This run uses the ASAP7 PDK with modified .lib files. The gates' delay, capacitance and power values were changed, so the results differ from those of the original ASAP7. The other PDK files (.lef, .gds, wire RC) are unchanged.

==> config.mk <==
export PLATFORM = asap7
export DESIGN_NAME = hazard_scoreboard
export DESIGN_NICKNAME = d
export VERILOG_FILES = /design/src/rtl/hazard_scoreboard.sv
export SDC_FILE = /design/constraint.sdc
export NUM_CORES = 1
export LEC_CHECK = 0
export ABC_AREA = 1
export BC_NLDM_LIB_FILES = /design/modified/asap7sc7p5t_AO_RVT_FF_nldm_211120.lib /design/modified/asap7sc7p5t_INVBUF_RVT_FF_nldm_220122.lib /design/modified/asap7sc7p5t_OA_RVT_FF_nldm_211120.lib /design/modified/asap7sc7p5t_SIMPLE_RVT_FF_nldm_211120.lib /design/modified/asap7sc7p5t_SEQ_RVT_FF_nldm_220123.lib
export BUFFER_PORTS_ARGS = -buffer_cell BUFx2_ASAP7_75t_R
export CAP_MARGIN = 20
export CORE_ASPECT_RATIO = 0.5
export CORE_MARGIN = 1
export CORE_UTILIZATION = 35
export CORNER = BC
export CTS_CLUSTER_SIZE = 40
export DETAILED_ROUTE_END_ITERATION = 8
export SLEW_MARGIN = 30
export SYNTH_ARGS = -nofsm -noshare
export SYNTH_HDL_FRONTEND = slang
export SYNTH_SLANG_ARGS = --single-unit
==> constraint.sdc <==
# times in ps, capacitances in fF
create_clock -name clk -period 580 [get_ports clk]
set_clock_uncertainty 5 [all_clocks]
set_input_delay 87 -clock clk [delete_from_list [all_inputs] [get_ports clk]]
set_output_delay 87 -clock clk [all_outputs]
set_load 5 [all_outputs]
==> src/rtl/hazard_scoreboard.sv <==
// Countdown-scoreboard hazard unit: tracks in-flight register writes, drives the ID stall,
// per-source forwarding selects and a saturating stall-cycle counter.
module hazard_scoreboard #(
    parameter int AW         = 4,
    parameter int NSRC       = 2,
    parameter int PIPE_DEPTH = 3,
    parameter int CW         = 16
) (
    input  logic              clk,
    input  logic              rst_n,
    input  logic              forward_enable,
    input  logic              id_valid,
    input  logic [NSRC*AW-1:0] id_src,
    input  logic [NSRC-1:0]   id_src_used,
    input  logic [AW-1:0]     id_dest,
    input  logic              id_wb_en,
    input  logic              id_mem_r_en,
    input  logic              flush,
    output logic              hazard_detected,
    output logic [2*NSRC-1:0] fwd_sel,
    output logic [CW-1:0]     stall_count
);

    localparam int NREG = 1 << AW;
    localparam int CNTW = $clog2(PIPE_DEPTH + 1);

    // cnt values naming where the youngest producer of a register currently sits
    localparam logic [CNTW-1:0] CNT_EXE     = CNTW'(PIPE_DEPTH);
    localparam logic [CNTW-1:0] CNT_MEM     = CNTW'(PIPE_DEPTH - 1);
    localparam logic [CNTW-1:0] CNT_BUB_LO  = CNTW'(2);
    localparam logic [CNTW-1:0] CNT_BUB_HI  = CNTW'(PIPE_DEPTH - 2);
    localparam logic [CNTW-1:0] CNT_ONE     = CNTW'(1);

    logic [CNTW-1:0] cnt [NREG];
    logic [NREG-1:0] ld;

    logic [CNTW-1:0] src_cnt [NSRC];
    logic [NSRC-1:0] src_ld;
    logic [NSRC-1:0] conflict;
    logic            issue;

    always_comb begin
        for (int i = 0; i < NSRC; i++) begin
            src_cnt[i] = cnt[id_src[i*AW +: AW]];
            src_ld[i]  = ld[id_src[i*AW +: AW]];
        end
    end

    // Forwarding covers EXE (except loads) and MEM; anything older than MEM but not yet
    // in WB is unreachable by the bypass network and must stall.
    always_comb begin
        conflict = '0;
        for (int i = 0; i < NSRC; i++) begin
            if (id_src_used[i]) begin
                if (forward_enable) begin
                    conflict[i] = ((src_cnt[i] == CNT_EXE) && src_ld[i]) ||
                                  ((src_cnt[i] >= CNT_BUB_LO) && (src_cnt[i] <= CNT_BUB_HI));
                end else begin
                    conflict[i] = (src_cnt[i] > CNT_ONE);
                end
            end
        end
    end

    assign hazard_detected = id_valid & ~flush & (|conflict);
    assign issue           = id_valid & ~flush & ~hazard_detected;

    always_comb begin
        fwd_sel = '0;
        if (forward_enable && !hazard_detected) begin
            for (int i = 0; i < NSRC; i++) begin
                if (id_src_used[i]) begin
                    if (src_cnt[i] == CNT_EXE) begin
                        fwd_sel[2*i +: 2] = 2'd1;
                    end else if (src_cnt[i] == CNT_MEM) begin
                        fwd_sel[2*i +: 2] = 2'd2;
                    end
                end
            end
        end
    end

    // A new writer overrides the decrement so the newest producer always wins on WAW.
    always_ff @(posedge clk or negedge rst_n) begin
        if (!rst_n) begin
            for (int r = 0; r < NREG; r++) begin
                cnt[r] <= '0;
            end
            ld <= '0;
        end else begin
            for (int r = 0; r < NREG; r++) begin
                if (issue && id_wb_en && (id_dest == AW'(r))) begin
                    cnt[r] <= CNT_EXE;
                    ld[r]  <= id_mem_r_en;
                end else if (cnt[r] != '0) begin
                    cnt[r] <= cnt[r] - CNT_ONE;
                    if (cnt[r] == CNT_ONE) begin
                        ld[r] <= 1'b0;
                    end
                end
            end
        end
    end

    always_ff @(posedge clk or negedge rst_n) begin
        if (!rst_n) begin
            stall_count <= '0;
        end else if (hazard_detected && (stall_count != {CW{1'b1}})) begin
            stall_count <= stall_count + CW'(1);
        end
    end

endmodule

==> asap7_excerpts/config.mk <==
# Some lines of asap7/config.mk
# A value set with ?= is a default, which the design's own settings replace.
export DONT_USE_CELLS          = *x1p*_ASAP7* *xp*_ASAP7*
export DONT_USE_CELLS          += SDF* ICG*
export MIN_ROUTING_LAYER       ?= M2
export MIN_CLK_ROUTING_LAYER   ?= M4
export MAX_ROUTING_LAYER       ?= M7
==> asap7_excerpts/tech.lef <==
# Some lines of asap7/lef/asap7_tech_1x_201209.lef
LAYER M2
  TYPE ROUTING ;
  DIRECTION HORIZONTAL ;
  WIDTH 0.018 ;
  PITCH 0.045 0.036 ;
END M2
LAYER M3
  TYPE ROUTING ;
  DIRECTION VERTICAL ;
  PITCH 0.036 ;
  WIDTH 0.018 ;
END M3
LAYER M4
  TYPE ROUTING ;
  DIRECTION HORIZONTAL ;
  PITCH 0.048 ;
  WIDTH 0.024 ;
END M4
LAYER M5
  TYPE ROUTING ;
  DIRECTION VERTICAL ;
  PITCH 0.048 ;
  WIDTH 0.024 ;
END M5
LAYER M6
  TYPE ROUTING ;
  DIRECTION HORIZONTAL ;
  PITCH 0.064 ;
  WIDTH 0.032 ;
END M6
LAYER M7
  TYPE ROUTING ;
  DIRECTION VERTICAL ;
  PITCH 0.064 ;
  WIDTH 0.032 ;
  TYPE ROUTING ;
  DIRECTION VERTICAL ;
END M7
# Some lines of asap7/lef/asap7sc7p5t_28_R_1x_220121a.lef
SITE asap7sc7p5t
  CLASS CORE ;
  SIZE 0.054 BY 0.270 ;
END asap7sc7p5t
==> asap7_excerpts/setRC.tcl <==
# Some lines of asap7/setRC.tcl
# kohm/um and fF/um, for estimates until the routed wires are extracted.
set_layer_rc -layer M2 -resistance 4.62311E-02 -capacitance 1.84542E-01
set_layer_rc -layer M3 -resistance 3.63251E-02 -capacitance 1.53955E-01
set_layer_rc -layer M4 -resistance 2.03083E-02 -capacitance 1.89434E-01
set_layer_rc -layer M5 -resistance 1.93005E-02 -capacitance 1.71593E-01
set_layer_rc -layer M6 -resistance 1.18619E-02 -capacitance 1.76146E-01
set_layer_rc -layer M7 -resistance 1.25311E-02 -capacitance 1.47030E-01
set_wire_rc -signal -resistance 3.23151E-02 -capacitance 1.73323E-01
set_wire_rc -clock -resistance 5.13971E-02 -capacitance 1.44549E-01
==> asap7_excerpts/modified/cells.lib <==
/* Modified .lib (not the original ASAP7 values) */
/* An excerpt, not the whole library; the values are the modified ones that the flow read. Cells:
   for some kinds of gate, the type with the most instances after synthesis of the first run. Some
   cells of the worst setup path after layout of the first run are included. Delay tables are given
   for some arcs of that path, cut to the rows and columns near its slews and loads. The other
   tables are samples, cut to their first index points. All files have the units and conditions of
   the first. Other cells, attributes and tables are omitted. */
/* /design/modified/asap7sc7p5t_AO_RVT_FF_nldm_211120.lib (modified) */
library (asap7sc7p5t_AO_RVT_FF_nldm_211120) {
  delay_model : table_lookup;
  capacitive_load_unit (1,ff);
  leakage_power_unit : "1pW";
  time_unit : "1ps";
  voltage_unit : "1V";
  nom_voltage : 0.77;
  lu_table_template (delay_template_7x7_x1) {
    variable_1 : input_net_transition;
    variable_2 : total_output_net_capacitance;
  }
  cell (AO21x1_ASAP7_75t_R) {
    area : 0.08748;
    leakage_power () {
      value : 73.8136;
    }
    pin (Y) {
      direction : output;
      function : "(A1 * A2) + (B)";
      timing () {
        related_pin : "A1";
        timing_sense : positive_unate;
        timing_type : combinational;
        cell_fall (delay_template_7x7_x1) {
          index_1 ("5, 10");
          index_2 ("0.72, 1.44");
          values ( \
            "12.5462, 14.4682", \
            "13.8596, 15.7804" \
          );
        }
      }
    }
    pin (A1) {
      direction : input;
      capacitance : 0.861811;
    }
    pin (A2) {
      direction : input;
      capacitance : 0.8815;
    }
    pin (B) {
      direction : input;
      capacitance : 0.881904;
    }
  }
}
/* /design/modified/asap7sc7p5t_INVBUF_RVT_FF_nldm_220122.lib (modified) */
library (asap7sc7p5t_INVBUF_RVT_FF_nldm_211120) {
  lu_table_template (delay_template_7x7_x1) {
    variable_1 : input_net_transition;
    variable_2 : total_output_net_capacitance;
  }
  cell (BUFx2_ASAP7_75t_R) {
    area : 0.0729;
    leakage_power () {
      value : 122.64;
    }
    pin (Y) {
      direction : output;
      function : "A";
      timing () {
        related_pin : "A";
        timing_sense : positive_unate;
        timing_type : combinational;
        cell_rise (delay_template_7x7_x1) {
          index_1 ("5, 10");
          index_2 ("2.88, 5.76, 11.52, 23.04, 46.08, 92.16");
          values ( \
            "9.54185, 12.1255, 17.0143, 26.6249, 45.7722, 84.013", \
            "10.5096, 13.0949, 17.9828, 27.5907, 46.7356, 84.982" \
          );
        }
      }
    }
    pin (A) {
      direction : input;
      capacitance : 0.750155;
    }
  }
  cell (INVx1_ASAP7_75t_R) {
    area : 0.04374;
    leakage_power () {
      value : 56.426;
    }
    pin (Y) {
      direction : output;
      function : "!A";
    }
    pin (A) {
      direction : input;
      capacitance : 0.635856;
    }
  }
  cell (INVx8_ASAP7_75t_R) {
    area : 0.1458;
    pin (Y) {
      direction : output;
      function : "!A";
      timing () {
        related_pin : "A";
        timing_sense : negative_unate;
        timing_type : combinational;
        cell_fall (delay_template_7x7_x1) {
          index_1 ("40, 80, 160");
          index_2 ("23.04, 46.08, 92.16");
          values ( \
            "19.2461, 28.2184, 42.6828", \
            "24.5824, 36.5079, 54.6523", \
            "31.2477, 46.8022, 71.2434" \
          );
        }
      }
    }
    pin (A) {
      direction : input;
      capacitance : 4.76289;
    }
  }
}
/* /design/modified/asap7sc7p5t_OA_RVT_FF_nldm_211120.lib (modified) */
library (asap7sc7p5t_OA_RVT_FF_nldm_211120) {
  lu_table_template (delay_template_7x7_x1) {
    variable_1 : input_net_transition;
    variable_2 : total_output_net_capacitance;
  }
  power_lut_template (power_template_7x7_x1) {
    variable_1 : input_transition_time;
    variable_2 : total_output_net_capacitance;
  }
  cell (OAI21x1_ASAP7_75t_R) {
    area : 0.11664;
    leakage_power () {
      value : 141.025;
    }
    pin (Y) {
      direction : output;
      function : "(!A1 * !A2) + (!B)";
      timing () {
        related_pin : "A1";
        timing_sense : negative_unate;
        timing_type : combinational;
        cell_rise (delay_template_7x7_x1) {
          index_1 ("20, 40, 80");
          index_2 ("1.44, 2.88, 5.76, 11.52");
          values ( \
            "8.3847, 10.7745, 15.2003, 23.9305", \
            "10.8554, 13.9226, 19.0986, 27.8675", \
            "14.2955, 18.304, 24.9528, 35.3852" \
          );
        }
      }
      internal_power () {
        related_pin : "B";
        when : "(!A1 * A2)";
        rise_power (power_template_7x7_x1) {
          index_1 ("5, 10");
          index_2 ("0.72, 1.44, 2.88");
          values ( \
            "0.349698, 0.35646, 0.365864", \
            "0.341597, 0.345677, 0.354299" \
          );
        }
      }
    }
    pin (A1) {
      direction : input;
      capacitance : 1.68533;
    }
    pin (A2) {
      direction : input;
      capacitance : 1.46733;
    }
    pin (B) {
      direction : input;
      capacitance : 1.87529;
    }
  }
}
/* /design/modified/asap7sc7p5t_SIMPLE_RVT_FF_nldm_211120.lib (modified) */
library (asap7sc7p5t_SIMPLE_RVT_FF_nldm_250407) {
  lu_table_template (delay_template_7x7) {
    variable_1 : input_net_transition;
    variable_2 : total_output_net_capacitance;
  }
  power_lut_template (power_template_7x7) {
    variable_1 : input_transition_time;
    variable_2 : total_output_net_capacitance;
  }
  cell (AND2x2_ASAP7_75t_R) {
    area : 0.08748;
    cell_leakage_power : 126.118;
    leakage_power () {
      value : 126.118;
    }
    pin (Y) {
      direction : output;
      function : "(A * B)";
      timing () {
        related_pin : "A";
        timing_sense : positive_unate;
        timing_type : combinational;
        cell_rise (delay_template_7x7) {
          index_1 ("5, 10, 20");
          index_2 ("1.44, 2.88");
          values ( \
            "11.7278, 13.736", \
            "12.5106, 14.5169", \
            "13.9077, 15.9246" \
          );
        }
      }
    }
    pin (A) {
      direction : input;
      capacitance : 0.701253;
    }
    pin (B) {
      direction : input;
      capacitance : 0.715494;
    }
  }
  cell (NAND2x1_ASAP7_75t_R) {
    area : 0.08748;
    cell_leakage_power : 83.9762;
    leakage_power () {
      value : 83.9762;
    }
    pin (Y) {
      direction : output;
      function : "(!A) + (!B)";
      timing () {
        related_pin : "B";
        timing_sense : negative_unate;
        timing_type : combinational;
        cell_fall (delay_template_7x7) {
          index_1 ("20, 40, 80");
          index_2 ("1.44, 2.88, 5.76");
          values ( \
            "7.66818, 10.6443, 15.381", \
            "9.45398, 13.3907, 19.5338", \
            "11.3261, 16.6062, 24.8236" \
          );
        }
      }
    }
    pin (A) {
      direction : input;
      capacitance : 1.32715;
    }
    pin (B) {
      direction : input;
      capacitance : 1.32908;
    }
  }
  cell (NOR2x1_ASAP7_75t_R) {
    area : 0.08748;
    cell_leakage_power : 82.1125;
    leakage_power () {
      value : 82.1125;
    }
    pin (Y) {
      direction : output;
      function : "(!A * !B)";
      internal_power () {
        related_pin : "B";
        rise_power (power_template_7x7) {
          index_1 ("5, 10, 20");
          index_2 ("0.72, 1.44");
          values ( \
            "0.839199, 0.858593", \
            "0.817636, 0.83372", \
            "0.813826, 0.821987" \
          );
        }
      }
    }
    pin (A) {
      direction : input;
      capacitance : 1.28554;
    }
    pin (B) {
      direction : input;
      capacitance : 1.30294;
    }
  }
  cell (NOR2x2_ASAP7_75t_R) {
    area : 0.1458;
    pin (Y) {
      direction : output;
      function : "(!A * !B)";
      timing () {
        related_pin : "A";
        timing_sense : negative_unate;
        timing_type : combinational;
        cell_fall (delay_template_7x7) {
          index_1 ("20, 40, 80");
          index_2 ("11.52, 23.04");
          values ( \
            "17.8091, 27.9358", \
            "22.493, 32.7875", \
            "29.3708, 41.9984" \
          );
        }
      }
    }
    pin (A) {
      direction : input;
      capacitance : 2.48781;
    }
    pin (B) {
      direction : input;
      capacitance : 2.62736;
    }
  }
  cell (OR5x1_ASAP7_75t_R) {
    area : 0.11664;
    cell_leakage_power : 87.1226;
    leakage_power () {
      value : 87.1226;
    }
    pin (Y) {
      direction : output;
      function : "(A) + (B) + (C) + (D) + (E)";
      timing () {
        related_pin : "A";
        timing_sense : positive_unate;
        timing_type : combinational;
        cell_rise (delay_template_7x7) {
          index_1 ("5, 10");
          index_2 ("0.72, 1.44");
          values ( \
            "7.14084, 8.41667", \
            "8.0457, 9.32135" \
          );
        }
      }
    }
    pin (A) {
      direction : input;
      capacitance : 0.692155;
    }
    pin (B) {
      direction : input;
      capacitance : 0.637423;
    }
    pin (C) {
      direction : input;
      capacitance : 0.634978;
    }
    pin (D) {
      direction : input;
      capacitance : 0.635474;
    }
    pin (E) {
      direction : input;
      capacitance : 0.685212;
    }
  }
  cell (TIEHIx1_ASAP7_75t_R) {
    area : 0.04374;
    cell_leakage_power : 1.15889;
    leakage_power () {
      value : 1.15889;
    }
    pin (H) {
      direction : output;
      function : "1";
    }
  }
  cell (XOR2x2_ASAP7_75t_R) {
    area : 0.16038;
    cell_leakage_power : 257.084;
    leakage_power () {
      value : 257.084;
    }
    pin (Y) {
      direction : output;
      function : "(A * !B) + (!A * B)";
      timing () {
        related_pin : "A";
        timing_sense : non_unate;
        timing_type : combinational;
        cell_rise (delay_template_7x7) {
          index_1 ("5, 10, 20");
          index_2 ("1.44, 2.88");
          values ( \
            "15.0214, 16.7025", \
            "15.9756, 17.6594", \
            "17.635, 19.3203" \
          );
        }
      }
    }
    pin (A) {
      direction : input;
      capacitance : 1.31449;
    }
    pin (B) {
      direction : input;
      capacitance : 1.4279;
    }
  }
}
/* /design/modified/asap7sc7p5t_SEQ_RVT_FF_nldm_220123.lib (modified) */
library (asap7sc7p5t_SEQ_RVT_FF_nldm_220123) {
  lu_table_template (delay_template_7x7) {
    variable_1 : input_net_transition;
    variable_2 : total_output_net_capacitance;
  }
  power_lut_template (passive_power_template_7x1) {
    variable_1 : input_transition_time;
  }
  cell (DFFASRHQNx1_ASAP7_75t_R) {
    area : 0.37908;
    leakage_power () {
      value : 230.712;
    }
    pin (QN) {
      direction : output;
      function : "IQN";
      timing () {
        related_pin : "CLK";
        timing_sense : non_unate;
        timing_type : rising_edge;
        cell_rise (delay_template_7x7) {
          index_1 ("5, 10");
          index_2 ("0.72, 1.44");
          values ( \
            "28.0774, 30.7616", \
            "29.2288, 31.9208" \
          );
        }
      }
    }
    pin (CLK) {
      direction : input;
      capacitance : 0.618877;
      internal_power () {
        when : "(!D * !RESETN * !SETN * !QN)";
        rise_power (passive_power_template_7x1) {
          index_1 ("5, 10");
          values ( \
            "0.47499, 0.468117" \
          );
        }
      }
    }
    pin (D) {
      direction : input;
      capacitance : 0.766818;
    }
    pin (RESETN) {
      direction : input;
      capacitance : 0.987578;
    }
    pin (SETN) {
      direction : input;
      capacitance : 1.43229;
    }
    ff (IQN,IQNN) {
      clear : "!SETN";
      clocked_on : "CLK";
      next_state : "!D";
      preset : "!RESETN";
    }
  }
}
(results with the modified .lib)
* Word level (Yosys, flattened, before mapping)
Cells that the tools add are included.
W data, S select, Z words.
** Word-level totals
- Bits in registers :: 64
- Input bits :: 21
- Output and inout bits :: 21
- Logic and storage cells :: 296
** Cells by class
- Add/subtract/negate cells :: 17
- Order comparisons :: 10
- Equality and inequality tests :: 36
- Muxes and demuxes :: 101
- Bitwise operators :: 7
- Reduce and logical (&&, ||, !) cells :: 92
** Operators by type and width (number)
- $reduce_bool A2 Y1 :: 48
- $mux W2 :: 42
- $mux W1 :: 54
- $eq A2 B1 Y1 const B :: 16
- $eq A4 B4 Y1 const B :: 8
- $reduce_and A2 Y1 :: 16
- $sub A2 B1 Y2 const B :: 16
- $logic_and A1 B1 Y1 :: 23
- $add A16 B1 Y16 const B :: 1
- $bmux W2 S4 :: 2
- $eq A4 B3 Y1 const B :: 4
- $ne A16 B16 Y1 const B :: 1
- $ge A5 B5 Y1 const B :: 2
- $lt A4 B5 Y1 const B :: 2
- $not A4 Y5 :: 2
- $bmux W1 S4 :: 2
- $eq A2 B2 Y1 const B :: 4
- $eq A4 B2 Y1 const B :: 2
- $eq A4 B1 Y1 const B :: 1
- $ge A2 B2 Y1 const B :: 2
- $gt A2 B1 Y1 const B :: 2
- $le A2 B1 Y1 const B :: 2
- $logic_not A4 Y1 :: 1
- $mux W4 :: 1
- other kinds (5) :: 9

* Depth between registers and ports, before layout
Gate-level depths: netlist of the first run.
- Depth after elaboration :: 17
- Gate-level depth with buffers :: 15
- Mapped depth without buffers :: 12

* Worst setup path before layout of the first run
No wires, ideal clock.
- Kind :: input -> output
- Start :: in id_src[0]
- End :: out fwd_sel[2]
- Arrival time :: 217.1 ps
- Data required time :: 488.0 ps
- Path slack :: 270.9 ps
- Stages on the path :: 13
- Buffers on the path :: 2
- Path through :: BUFx6f INVx8 BUFx12f NAND2x2 AO21x1 NOR2x1 NOR2x1 OAI21x1 NOR2x2 OAI21x1 NAND2x1 NOR2x1 AND2x2
** Between the ends
- Cells in the longest elaborated chain, start to end :: 14
- Elaborated cells between the ends (all ways) :: 20
- Classes of those cells :: order compare (3); eq/ne (1); mux (8); bitwise (2); reduce/logical (6)
** RTL lines
- start, declared :: line 13 : input logic [NSRC*AW-1:0] id_src,
- $not A4 Y5 (not written as such) :: line 44 : src_cnt[i] = cnt[id_src[i*AW +: AW]];
- $bmux W2 S4 :: line 44
- $mux W2 (not written as such) (2 in a row) :: line 44
- $ge A2 B2 Y1, or another cell as far along :: line 57 : ((src_cnt[i] >= CNT_BUB_LO) && (src_cnt[i] <= CNT_BUB_HI));
- $logic_and A1 B1 Y1 (on tied branches) :: line 57, 56
- $logic_or A1 B1 Y1 :: line 56 : conflict[i] = ((src_cnt[i] == CNT_EXE) && src_ld[i]) ||
- $mux W1 (*) :: line 55 : if (forward_enable) begin
- $mux W1 (*) :: line 54 : if (id_src_used[i]) begin
- $reduce_or A2 Y1 (*) :: line 65 : assign hazard_detected = id_valid & ~flush & (|conflict);
- $and A1 B1 Y1 (*) :: line 65
- $logic_not A1 Y1 (*) :: line 70 : if (forward_enable && !hazard_detected) begin
- $logic_and A1 B1 Y1 (*) :: line 70
- $mux W4 (*) :: line 70
- end, declared :: line 20 : output logic [2*NSRC-1:0] fwd_sel,
Every way passes the cells marked *; elsewhere a longest branch is shown, timed or not. The select of a mux whose other input is x is not followed.

* Final worst setup path of the first run
- Start :: in id_src[0]
- End :: out fwd_sel[3]
The elaborated chain is that of the path after synthesis.

* Cells and area after synthesis of the first run, for the excerpt's cell types
** Cells by type
- OAI21x1 :: number 141, total area 16.446 um^2
- NOR2x1 :: number 70, total area 6.124 um^2
- INVx1 :: number 65, total area 2.843 um^2
- DFFASRHQNx1 :: number 64, total area 24.261 um^2
- NAND2x1 :: number 33, total area 2.887 um^2
- AND2x2 :: number 19, total area 1.662 um^2
- OR5x1 :: number 18, total area 2.100 um^2
- XOR2x2 :: number 12, total area 1.925 um^2
- BUFx2 :: number 8, total area 0.583 um^2
- AO21x1 :: number 7, total area 0.612 um^2
- NOR2x2 :: number 5, total area 0.729 um^2
- INVx8 :: number 1, total area 0.146 um^2
- TIEHIx1 :: number 1, total area 0.044 um^2
- other types (20) :: number 87, total area 9.856 um^2
- total :: number 531, total area 70.217 um^2

* Worst setup path after layout of the first run, arc by arc
Extracted parasitics: loads include the wires, and delays are computed at the effective capacitance, not at the whole load.
** Launch
- Kind :: input -> output
- Input arrival :: 87.0 ps
** Arcs
- BUFx2 :: timing arc A -> Y, transitions rise -> rise, wire delay to the input 0.1 ps, slew at the input 0.3 ps, output load 47.14 fF, arc delay 39.6 ps, arrival at the output 126.7 ps
- INVx8 :: timing arc A -> Y, transitions rise -> fall, wire delay to the input 16.5 ps, slew at the input 110.0 ps, output load 24.81 fF, arc delay 27.1 ps, arrival at the output 170.3 ps
- OA21x2 :: timing arc A2 -> Y, transitions fall -> fall, wire delay to the input 2.7 ps, slew at the input 41.4 ps, output load 0.91 fF, arc delay 15.2 ps, arrival at the output 188.2 ps
- AO21x1 :: timing arc A1 -> Y, transitions fall -> fall, wire delay to the input 0.1 ps, slew at the input 4.7 ps, output load 1.34 fF, arc delay 14.1 ps, arrival at the output 202.4 ps
- NOR2x1 :: timing arc B -> Y, transitions fall -> rise, wire delay to the input 0.1 ps, slew at the input 9.2 ps, output load 1.27 fF, arc delay 6.5 ps, arrival at the output 208.9 ps
- NOR2x1 :: timing arc A -> Y, transitions rise -> fall, wire delay to the input 0.0 ps, slew at the input 8.6 ps, output load 1.53 fF, arc delay 7.5 ps, arrival at the output 216.5 ps
- OAI21x1 :: timing arc A2 -> Y, transitions fall -> rise, wire delay to the input 0.1 ps, slew at the input 9.1 ps, output load 5.47 fF, arc delay 12.2 ps, arrival at the output 228.8 ps
- NOR2x2 :: timing arc A -> Y, transitions rise -> fall, wire delay to the input 0.6 ps, slew at the input 22.9 ps, output load 17.61 fF, arc delay 22.2 ps, arrival at the output 251.6 ps
- OAI21x1 :: timing arc A1 -> Y, transitions fall -> rise, wire delay to the input 2.3 ps, slew at the input 41.0 ps, output load 4.92 fF, arc delay 17.4 ps, arrival at the output 271.3 ps
- NAND2x1 :: timing arc B -> Y, transitions rise -> fall, wire delay to the input 0.2 ps, slew at the input 24.6 ps, output load 5.21 fF, arc delay 15.0 ps, arrival at the output 286.5 ps
- NOR2x1 :: timing arc B -> Y, transitions fall -> rise, wire delay to the input 0.6 ps, slew at the input 23.2 ps, output load 1.46 fF, arc delay 9.3 ps, arrival at the output 296.5 ps
- AND2x2 :: timing arc A -> Y, transitions rise -> rise, wire delay to the input 0.1 ps, slew at the input 11.9 ps, output load 0.84 fF, arc delay 11.9 ps, arrival at the output 308.5 ps
- BUFx2 :: timing arc A -> Y, transitions rise -> rise, wire delay to the input 0.1 ps, slew at the input 5.4 ps, output load 5.11 fF, arc delay 11.4 ps, arrival at the output 319.9 ps
** End of the path
- Arrival time :: 320.4 ps
- Data required time :: 488.0 ps
- Path slack :: 167.6 ps

(results with the modified .lib)
==> qor.csv, run 1 <==
metric;value;unit
outcome;completed;
leakagePower;54.6;nW
die_h;12.0;µm
timing.final.ws_setup;168;ps
fin_setup_tns;0;ps
postCtsHoldBufs;0;
timing.hold.ws;25.8;ps
cts_sinks;64;
n_antenna_cell;0;
ctsResizeCount;0;
dp_slack;176;ps
vdd_ir_drop_max;0.00229;V
drive_above_1_share;24.0;%
end_kind;output port;
dr.pass1.iters;4;
routed_wl;1480;µm
wl_per_cell;2.12;µm
overflow;0;
worstPathMaxFanout;34;
cts_root_buf;BUFx4;
finalMaxSlewViolations;0;
grt_max_degree;37;
rsz0062_at_grt;no;
synth_largest_area_cell;DFFASRHQNx1;
cp_data_required_time;488;ps
instances_no_fill;697;
crit_arrival;320;ps
syn-instance-count;531;
cts_made_buffers;9;
io_buffers;41;
numPlacedInstances;680;
post-route-period-util;71.1;%
route.detailed.drc;0;
yosys.area.top_type_share;34.6;%
worst_pin_slew;110;ps
ys_warn_count;1;
layout.nets;642;
cts_tree;done;
vias_per_cell;7.01;
gp_congestion;0.570;
place_hpwl;1140;µm
yosysSeqAreaShare;34.6;%
synth_area_leaders;DFFASRHQNx1 35%, OAI21x1 23%, NOR2x1 8.7%;
drtAntennaViolNets;0;
cts_setup_buffers;0;
vias;4884;
row_count;36;
grtUsageTotal;7.06;%
timing.slew.headroom;65.6;%
yosys_register_bits;64;
path_class;in2out;
initial_utilization;36.2;%
clkTransAtPathRegs;11;ps
maxCapViolCount;0;
area_growth;8.97;%
clkLatencyLatePin;31;ps
worstHoldPathType;reg2reg;
fmax;2.42;GHz
io_pins;42;
setup_violations;0;
power.density;6690;mW/mm²
grt_pass1_wl;2350;µm
ys_types;33;
finalHoldViolCount;0;
syn_area_per_cell;0.132;µm²
period_needed;412;ps
clk_path_buf_depth;2;
fillCellCount;965;
synth_area;70.2;µm²
grt_pass1_vias;4448;
die_area;265;µm²
cp-start-kind;primary input;
die_w;22.0;µm
drtIter0Drc;69;
core;194;µm²
htreeDepth;3;
[critical path, cell delays in order]
cell and delay, ps:
BUFx2 40, INVx8 27, OA21x2 15, AO21x1 14
NOR2x1 7, NOR2x1 8, OAI21x1 12, NOR2x2 22
OAI21x1 17, NAND2x1 15, NOR2x1 9, AND2x2 12
BUFx2 11
[placed cells by master, fill, tap and decap left out, drive strengths merged]
cell	n
INV	82
OA211	2
NAND2	36
BUF	53
TIEHI	64
OR2	1
NOR3	1
XNOR2	1
AND4	1
OR4	6
OR5	18
OAI21	141
DFFASRHQN	64
XOR2	13
NOR2	75
OA21	37
AO21	7
AOI21	4
AND2	19
[registers in the layout (all words and copies together), names as in the netlist]
signal / count
stall_count: 16
cnt: 32
ld: 16
[path summary, 6_finish.rpt]
kind / start / endpoint / slack [ps] / cells past startpoint
max: id_src[0] / fwd_sel[3] / 168 / 13
min: cnt[16]$_DFFE_PN0P_ / cnt[17]$_DFFE_PN0P_ / 26 / 1
max reg2reg: cnt[1]$_DFFE_PN0P_ / stall_count[4]$_DFFE_PN0P_ / 334 / 11
min reg2reg: cnt[16]$_DFFE_PN0P_ / cnt[17]$_DFFE_PN0P_ / 26 / 1
max in group asynchronous: rst_n / stall_count[6]$_DFFE_PN0P_ / 452 / 2
min in group asynchronous: rst_n / cnt[13]$_DFFE_PN0P_ / 64 / 1
[cells in the mapped netlist]
| cell type | n |
|---|---|
| OAI21x1 | 141 |
| NOR2x1 | 70 |
| INVx1 | 65 |
| DFFASRHQNx1 | 64 |
| OA21x2 | 37 |
| NAND2x1 | 33 |
| AND2x2 | 19 |
| OR5x1 | 18 |
| XOR2x2 | 12 |
| BUFx2 | 8 |
| AO21x1 | 7 |
| BUFx6f | 7 |
| INVx2 | 7 |
| NOR2x2 | 5 |
| AOI21x1 | 4 |
| BUFx3 | 4 |
| BUFx4f | 4 |
| OR4x2 | 4 |
| BUFx12f | 3 |
| NAND2x2 | 3 |
| INVx5 | 2 |
| OA211x2 | 2 |
| OR4x1 | 2 |
| AND4x1 | 1 |
| BUFx4 | 1 |
| BUFx8 | 1 |
| INVx3 | 1 |
| INVx8 | 1 |
| NOR3x1 | 1 |
| OR2x2 | 1 |
| TIEHIx1 | 1 |
| XNOR2x2 | 1 |
| XOR2x1 | 1 |
[routing by layer]
layer	part of all wire [%]	vias up	routed length [µm]	GRT usage [%]
M1	-	1867	-	-
M2	40	2706	595	16.6
M3	48	257	704	13.5
M4	9.4	52	139	2.81
M5	2.5	2	37	1.69
M6	0	0	0	0
M7	0	-	0	0
[cell type report]
| cell class | count | area, µm² | share of cell area (%) |
|---|---|---|---|
| clock buffer | 9 | 0.919 | 1.20 |
| clock inverter | 6 | 0.292 | 0.381 |
| inverter | 76 | 3.67 | 4.80 |
| multi-input combinational | 362 | 38.8 | 50.6 |
| sequential | 64 | 24.3 | 31.7 |
| tap | 72 | 2.10 | 2.74 |
| tie | 64 | 2.80 | 3.66 |
| timing repair buffer | 44 | 3.72 | 4.86 |
[kinds of logic after synthesis]
logic type,synth area share (%)
AOI/OAI and AO/OA,30.7
and+or+nand+nor,21.3
other,0.0623
buffers and inverters,10.2
DFF,34.6
xor gates and xnor gates,3.22
[report_power, final]
part	total, mW	internal (mW)	switching (mW)
registers	0.203	0.183	0.0200
logic	0.204	0.0756	0.129
clock network	0.104	0.0386	0.0657
total	0.512	0.297	0.215
[metrics by stage]
stage | instance area (µm²) | utilization, % | total power [mW]
floorplan | 73.0 | - | 0.382
global placement | 74.6 | 38.4 | 0.408
detailed placement | 75.0 | 38.6 | 0.411
CTS | 76.2 | 39.2 | 0.516
global route | 76.5 | 39.4 | 0.530
finish | 76.5 | 39.4 | 0.512
No activity file was read; power rests on OpenSTA's default activity.
==> run 2: changes to the inputs <==
==> constraint.sdc (replaced) <==
# times in ps, capacitances in fF
create_clock -name clk -period 395 [get_ports clk]
set_clock_uncertainty 5 [all_clocks]
set_input_delay 59.25 -clock clk [delete_from_list [all_inputs] [get_ports clk]]
set_output_delay 59.25 -clock clk [all_outputs]
set_load 5 [all_outputs]
(results with the modified .lib)
==> qor.csv, run 2 (synthesis gave the netlist of run 1 again) <==
metric;value;unit;change
grt_pass1_vias;4467;;was 4448
post-route-period-util;86.0;%;
path_delay_family;simple AND/OR/NAND/NOR gates;;was buffers and inverters
cts_setup_buffers;0;;unchanged
clkLatencyLatePin;31;ps;about the same
route.detailed.drc;0;;unchanged
numPlacedInstances;682;;was 680
io_pins;42;;unchanged
worstPathMaxFanout;24;;was 34
crit_buf_inv;3;;unchanged
path_class;in2out;;unchanged
grt_pass1_wl;2350;µm;about the same
die_w;22.0;µm;unchanged
cts_made_buffers;9;;unchanged
worstHoldPathType;reg2reg;;unchanged
htreeDepth;3;;unchanged
cp_common_cell;NOR2x1;;unchanged
grt_max_degree;37;;unchanged
layout.nets;644;;was 642
vias_per_cell;6.94;;was 7.01
clkTransAtPathRegs;12;ps;was 11 ps
fmax;2.94;GHz;
die_h;12.0;µm;unchanged
cp-start-kind;primary input;;unchanged
drive_above_1_share;24.7;%;was 24.0%
path_cells;BUFx2, INVx5, NOR2x1, OA21x2, NOR2x1, NOR2x1, NOR2x1, NOR2x1, OA21x2, OAI21x1, NAND2x1, NOR2x1, AND2x2, BUFx2;;was BUFx2, INVx8, OA21x2, AO21x1, NOR2x1, NOR2x1, OAI21x1, NOR2x2, OAI21x1, NAND2x1, NOR2x1, AND2x2, BUFx2
end_kind;output port;;unchanged
vias;4861;;was 4884
place_hpwl;1160;µm;was 1140 µm
clk_path_buf_depth;2;;unchanged
leakagePower;55.1;nW;was 54.6 nW
maxCapViolCount;0;;unchanged
total_power;0.762;mW;was 0.512 mW
vdd_ir_drop_max;0.00337;V;was 0.00229 V
wl_per_cell;2.12;µm;about the same
cts_sinks;64;;unchanged
worst_pin_slew;97.5;ps;was 110 ps
drtAntennaViolNets;0;;unchanged
ctsResizeCount;0;;unchanged
io_buffers;41;;unchanged
timing.slew.headroom;69.5;%;was 65.6%
cpMaxStageDelayCell;INVx5;;was BUFx2
core;194;µm²;unchanged
final_common_cell;OAI21x1;;unchanged
drtIter0Drc;96;;was 69
overflow;0;;unchanged
cpPeakStageDelay;33;ps;was 40 ps
die_area;265;µm²;unchanged
row_count;36;;unchanged
fin_setup_tns;0;ps;unchanged
rsz0062_at_grt;no;;unchanged
grtUsageTotal;7.03;%;was 7.06%
post-route-util;39.6;%;was 39.4%
period_needed;340;ps;
power.density;9910;mW/mm²;was 6690 mW/mm²
n_antenna_cell;0;;unchanged
finalHoldViolCount;0;;unchanged
finalMaxSlewViolations;0;;unchanged
instances_no_fill;700;;was 697
crit_arrival;275;ps;was 320 ps
cp_data_required_time;331;ps;was 488 ps
setup_violations;0;;unchanged
outcome;completed;;unchanged
initial_utilization;36.2;%;unchanged
routed_wl;1480;µm;about the same
top_regs;cnt (32), ld (16), stall_count (16);;unchanged
final_cell_mix;141 x OAI21x1, 70 x NOR2x1, 67 x INVx1;;was 141 x OAI21x1, 70 x NOR2x1, 69 x INVx1
cts_root_buf;BUFx4;;unchanged
area_growth;9.51;%;was 8.97%
top_register;cnt;;unchanged
cts_tree;done;;unchanged
postCtsHoldBufs;0;;unchanged
gp_congestion;0.566;;was 0.570
dr.pass1.iters;4;;unchanged
largest_register_ffs;32;;unchanged
[run 2: report_power, final]
group | leakage, nW | total [mW] | switching, mW | internal (mW)
clock network | 1.42 | 0.164 | 0.105 | 0.0593
logic | 45.7 | 0.300 | 0.189 | 0.111
registers | 7.92 | 0.298 | 0.0293 | 0.268
total | 55.1 | 0.762 | 0.323 | 0.439
[run 2: path summary, 6_finish.rpt]
check	startpoint	to	depth (start not counted)	slack, ps
max	id_src[4]	fwd_sel[3]	14	55
min	cnt[14]$_DFFE_PN0P_	cnt[15]$_DFFE_PN0P_	1	25
max reg2reg	cnt[8]$_DFFE_PN0P_	stall_count[2]$_DFFE_PN0P_	12	150
min reg2reg	cnt[14]$_DFFE_PN0P_	cnt[15]$_DFFE_PN0P_	1	25
max in group asynchronous	rst_n	stall_count[1]$_DFFE_PN0P_	2	298
min in group asynchronous	rst_n	cnt[10]$_DFFE_PN0P_	1	34
[run 2: area by class of cell]
| cell class | instances | area [µm²] |
|---|---|---|
| Timing Repair Buffer | 46 | 3.95 |
| Tap cell | 72 | 2.10 |
| Tie cell | 64 | 2.80 |
| Fill cell | 986 | 117 |
| Sequential cell | 64 | 24.3 |
| Clock inverter | 7 | 0.437 |
| Multi-Input combinational cell | 362 | 38.8 |
| Inverter | 76 | 3.67 |
| Clock buffer | 9 | 0.919 |
[run 2: stage by stage]
stage | area (µm²) | hold slack, ps | worst slack, ps
global placement | 74.8 | 25.7 | 65.4
finish | 76.9 | 24.8 | 55.3
detailed placement | 75.2 | 25.8 | 62.8
global route | 76.9 | 26.7 | 52.3
CTS | 76.6 | 25.5 | 62.8
floorplan | 73.0 | 24.6 | 141
[run 2: worst reg2reg max path: cells and delay by family (launching register included)]
| family | cells | stage delay (ps) |
|---|---|---|
| flip-flops | 1 | 43 |
| AO/OA/AOI/OAI | 5 | 58 |
| buffers and inverters | 1 | 21 |
| AND/OR/NAND/NOR | 6 | 108 |
[run 2: layer usage]
| metal | vias to the layer above | GRT usage (%) | wire length, µm |
|---|---|---|---|
| M7 | - | 0 | 0 |
| M6 | 0 | 0 | 0 |
| M5 | 0 | 1.75 | 40 |
| M4 | 42 | 2.72 | 126 |
| M3 | 227 | 13.4 | 695 |
| M2 | 2720 | 16.6 | 622 |
| M1 | 1872 | - | - |
==> run 3: changes to the inputs <==
==> constraint.sdc (replaced) <==
# times in ps, capacitances in fF
create_clock -name clk -period 395 [get_ports clk]
set_clock_uncertainty 5 [all_clocks]
set_input_delay 19.75 -clock clk [delete_from_list [all_inputs] [get_ports clk]]
set_output_delay 19.75 -clock clk [all_outputs]
set_load 5 [all_outputs]
(results with the modified .lib)
==> qor.csv, run 3 (synthesis gave the netlist of run 1 again) <==
metric;value;unit;change
outcome;complete, but fails checks;;was completed
violations;hold timing;;
row_count;36;;unchanged
largest_register_ffs;32;;unchanged
reg2reg_depth;11;;was 12
maxCapViolCount;0;;unchanged
rrSetupSlack;147;ps;was 150 ps
core;194;µm²;unchanged
grt_pass1_wl;2380;µm;was 2350 µm
vias;4930;;was 4861
instances_no_fill;699;;was 700
fillCellCount;1030;;was 986
final_common_cell;OAI21x1;;unchanged
rsz0062_at_grt;no;;unchanged
worstHoldPathType;in2async;;was reg2reg
timing.hold.ws;-0.799;ps;was 24.8 ps
worst_pin_slew;108;ps;was 97.5 ps
numPlacedInstances;680;;was 682
finalHoldViolCount;2;;was 0
timing.slew.headroom;66.4;%;was 69.5%
drive_above_1_share;24.7;%;about the same
grtUsageTotal;7.10;%;was 7.03%
routed-wl-m4;118;µm;was 126 µm
ff_latch_area;24.3;µm²;unchanged
cts_tree;done;;unchanged
top_register;cnt;;unchanged
switching_share;42.5;%;was 42.4%
postCtsHoldBufs;1;;was 0
die_w;22.0;µm;unchanged
cts_sinks;64;;unchanged
period_needed;281;ps;was 340 ps
end_kind;output port;;unchanged
place_hpwl;1150;µm;was 1160 µm
wl_m3;712;µm;was 695 µm
grt_pass1_vias;4458;;was 4467
clkLatencyLatePin;32;ps;was 31 ps
clkTransAtPathRegs;12;ps;about the same
route.detailed.drc;0;;unchanged
layout.nets;643;;was 644
m2_length;630;µm;was 622 µm
clk_path_buf_depth;2;;unchanged
vdd_ir_drop_max;0.00315;V;was 0.00337 V
cts_made_buffers;9;;unchanged
post-route-period-util;71.1;%;was 86.0%
rr_startpoint;cnt[1]$_DFFE_PN0P_;;was cnt[8]$_DFFE_PN0P_
io_pins;42;;unchanged
path_class;in2out;;unchanged
die_h;12.0;µm;unchanged
fin_setup_tns;0;ps;unchanged
drtAntennaViolNets;0;;unchanged
top_regs;cnt (32), ld (16), stall_count (16);;unchanged
htreeDepth;3;;unchanged
p_int;0.438;mW;was 0.439 mW
initial_utilization;36.2;%;unchanged
power.switching;0.324;mW;was 0.323 mW
gp_congestion;0.562;;was 0.566
dr.pass1.iters;3;;was 4
ctsResizeCount;0;;unchanged
cts_root_buf;BUFx4;;unchanged
cts_setup_buffers;0;;unchanged
wl_per_cell;2.14;µm;was 2.12 µm
fmax;3.56;GHz;was 2.94 GHz
cp_data_required_time;370;ps;was 331 ps
multi_input_area;38.8;µm²;unchanged
die_area;265;µm²;unchanged
n_antenna_cell;0;;unchanged
power.density;9940;mW/mm²;was 9910 mW/mm²
leakagePower;54.9;nW;was 55.1 nW
vias_per_cell;7.05;;was 6.94
drtIter0Drc;129;;was 96
io_buffers;41;;unchanged
rr_endpoint;stall_count[1]$_DFFE_PN0P_;;was stall_count[2]$_DFFE_PN0P_
grt_max_degree;38;;was 37
crit_arrival;256;ps;was 275 ps
clkPwrFrac;21.5;%;about the same
area_growth;9.28;%;was 9.51%
worstPathMaxFanout;34;;was 24
routed_wl;1500;µm;was 1480 µm
p_comb_share;39.5;%;was 39.4%
setup_violations;0;;unchanged
power_frac_seq;39.0;%;about the same
final_cell_mix;141 x OAI21x1, 70 x NOR2x1, 66 x INVx1;;was 141 x OAI21x1, 70 x NOR2x1, 67 x INVx1
cp-start-kind;primary input;;unchanged
overflow;0;;unchanged
finalMaxSlewViolations;0;;unchanged
run 3: changes by cell type in the layout (fill, tap and decap cells not counted):
cell and delta:
BUFx2 +1, BUFx3 -1, BUFx6f -1, INVx1 -1, INVx2 +2, INVx3 -1
run 3: how the worst max path moves through the flow:
stage | from | endpoint | slack [ps] | cells after the start
5_1_grt | id_src[0] | fwd_sel[3] | 109 | 13
6_report | id_src[0] | fwd_sel[3] | 114 | 13
2_1_floorplan | cnt[1]$_DFFE_PN0P_ | fwd_sel[2] | 205 | 11
4_1_cts | id_src[0] | fwd_sel[3] | 123 | 13
3_3_place_gp | id_src[0] | stall_count[2]$_DFFE_PN0P_ | 119 | 12
3_5_place_dp | id_src[0] | stall_count[7]$_DFFE_PN0P_ | 115 | 12
run 3: stage by stage:
step                util (%)  hold WS, ps  instance area, µm²  total power [mW]  setup slack, ps
CTS                     39.4        0.226                76.4             0.767              123
floorplan                  -         1.90                73.0             0.561              205
global route            39.5         1.09                76.7             0.788              109
detailed placement      38.6         25.9                75.0             0.604              115
global placement        38.4         25.7                74.6             0.599              119
finish                  39.5       -0.799                76.7             0.762              114
run 3: area by class of cell:
class / instances / share of cell area (%)
multi-input cells: 362 / 50.5
clock inverters: 7 / 0.570
tie cells: 64 / 3.65
inverters: 76 / 4.79
clock buffers: 9 / 1.20
repair buffers: 45 / 4.94
well taps: 72 / 2.74
flip-flops and latches: 64 / 31.6
run 3: power groups by stage:
| stage | Clock (mW) | Combinational, mW | Sequential (mW) |
|---|---|---|---|
| global placement | 0 | 0.296 | 0.303 |
| finish | 0.164 | 0.301 | 0.298 |
| floorplan | 0 | 0.261 | 0.300 |
| CTS | 0.167 | 0.301 | 0.298 |
| global route | 0.175 | 0.314 | 0.300 |
| detailed placement | 0 | 0.301 | 0.303 |
run 3: critical path, cell delays in order:
cell and delay [ps]:
BUFx2 41, INVx8 25, OA21x2 15, AO21x1 14
NOR2x1 7, NOR2x1 8, OAI21x1 12, NOR2x2 23
OAI21x1 18, NAND2x1 15, NOR2x1 10, AND2x2 13
BUFx2 12
run 3: metal layers:
metal	track usage (%)	part of all wire, %	up-vias
M3	13.6	47	230
M1	-	-	1869
M5	1.49	2.5	0
M6	0	0	0
M7	0	0	-
M2	16.8	42	2790
M4	2.78	7.9	41
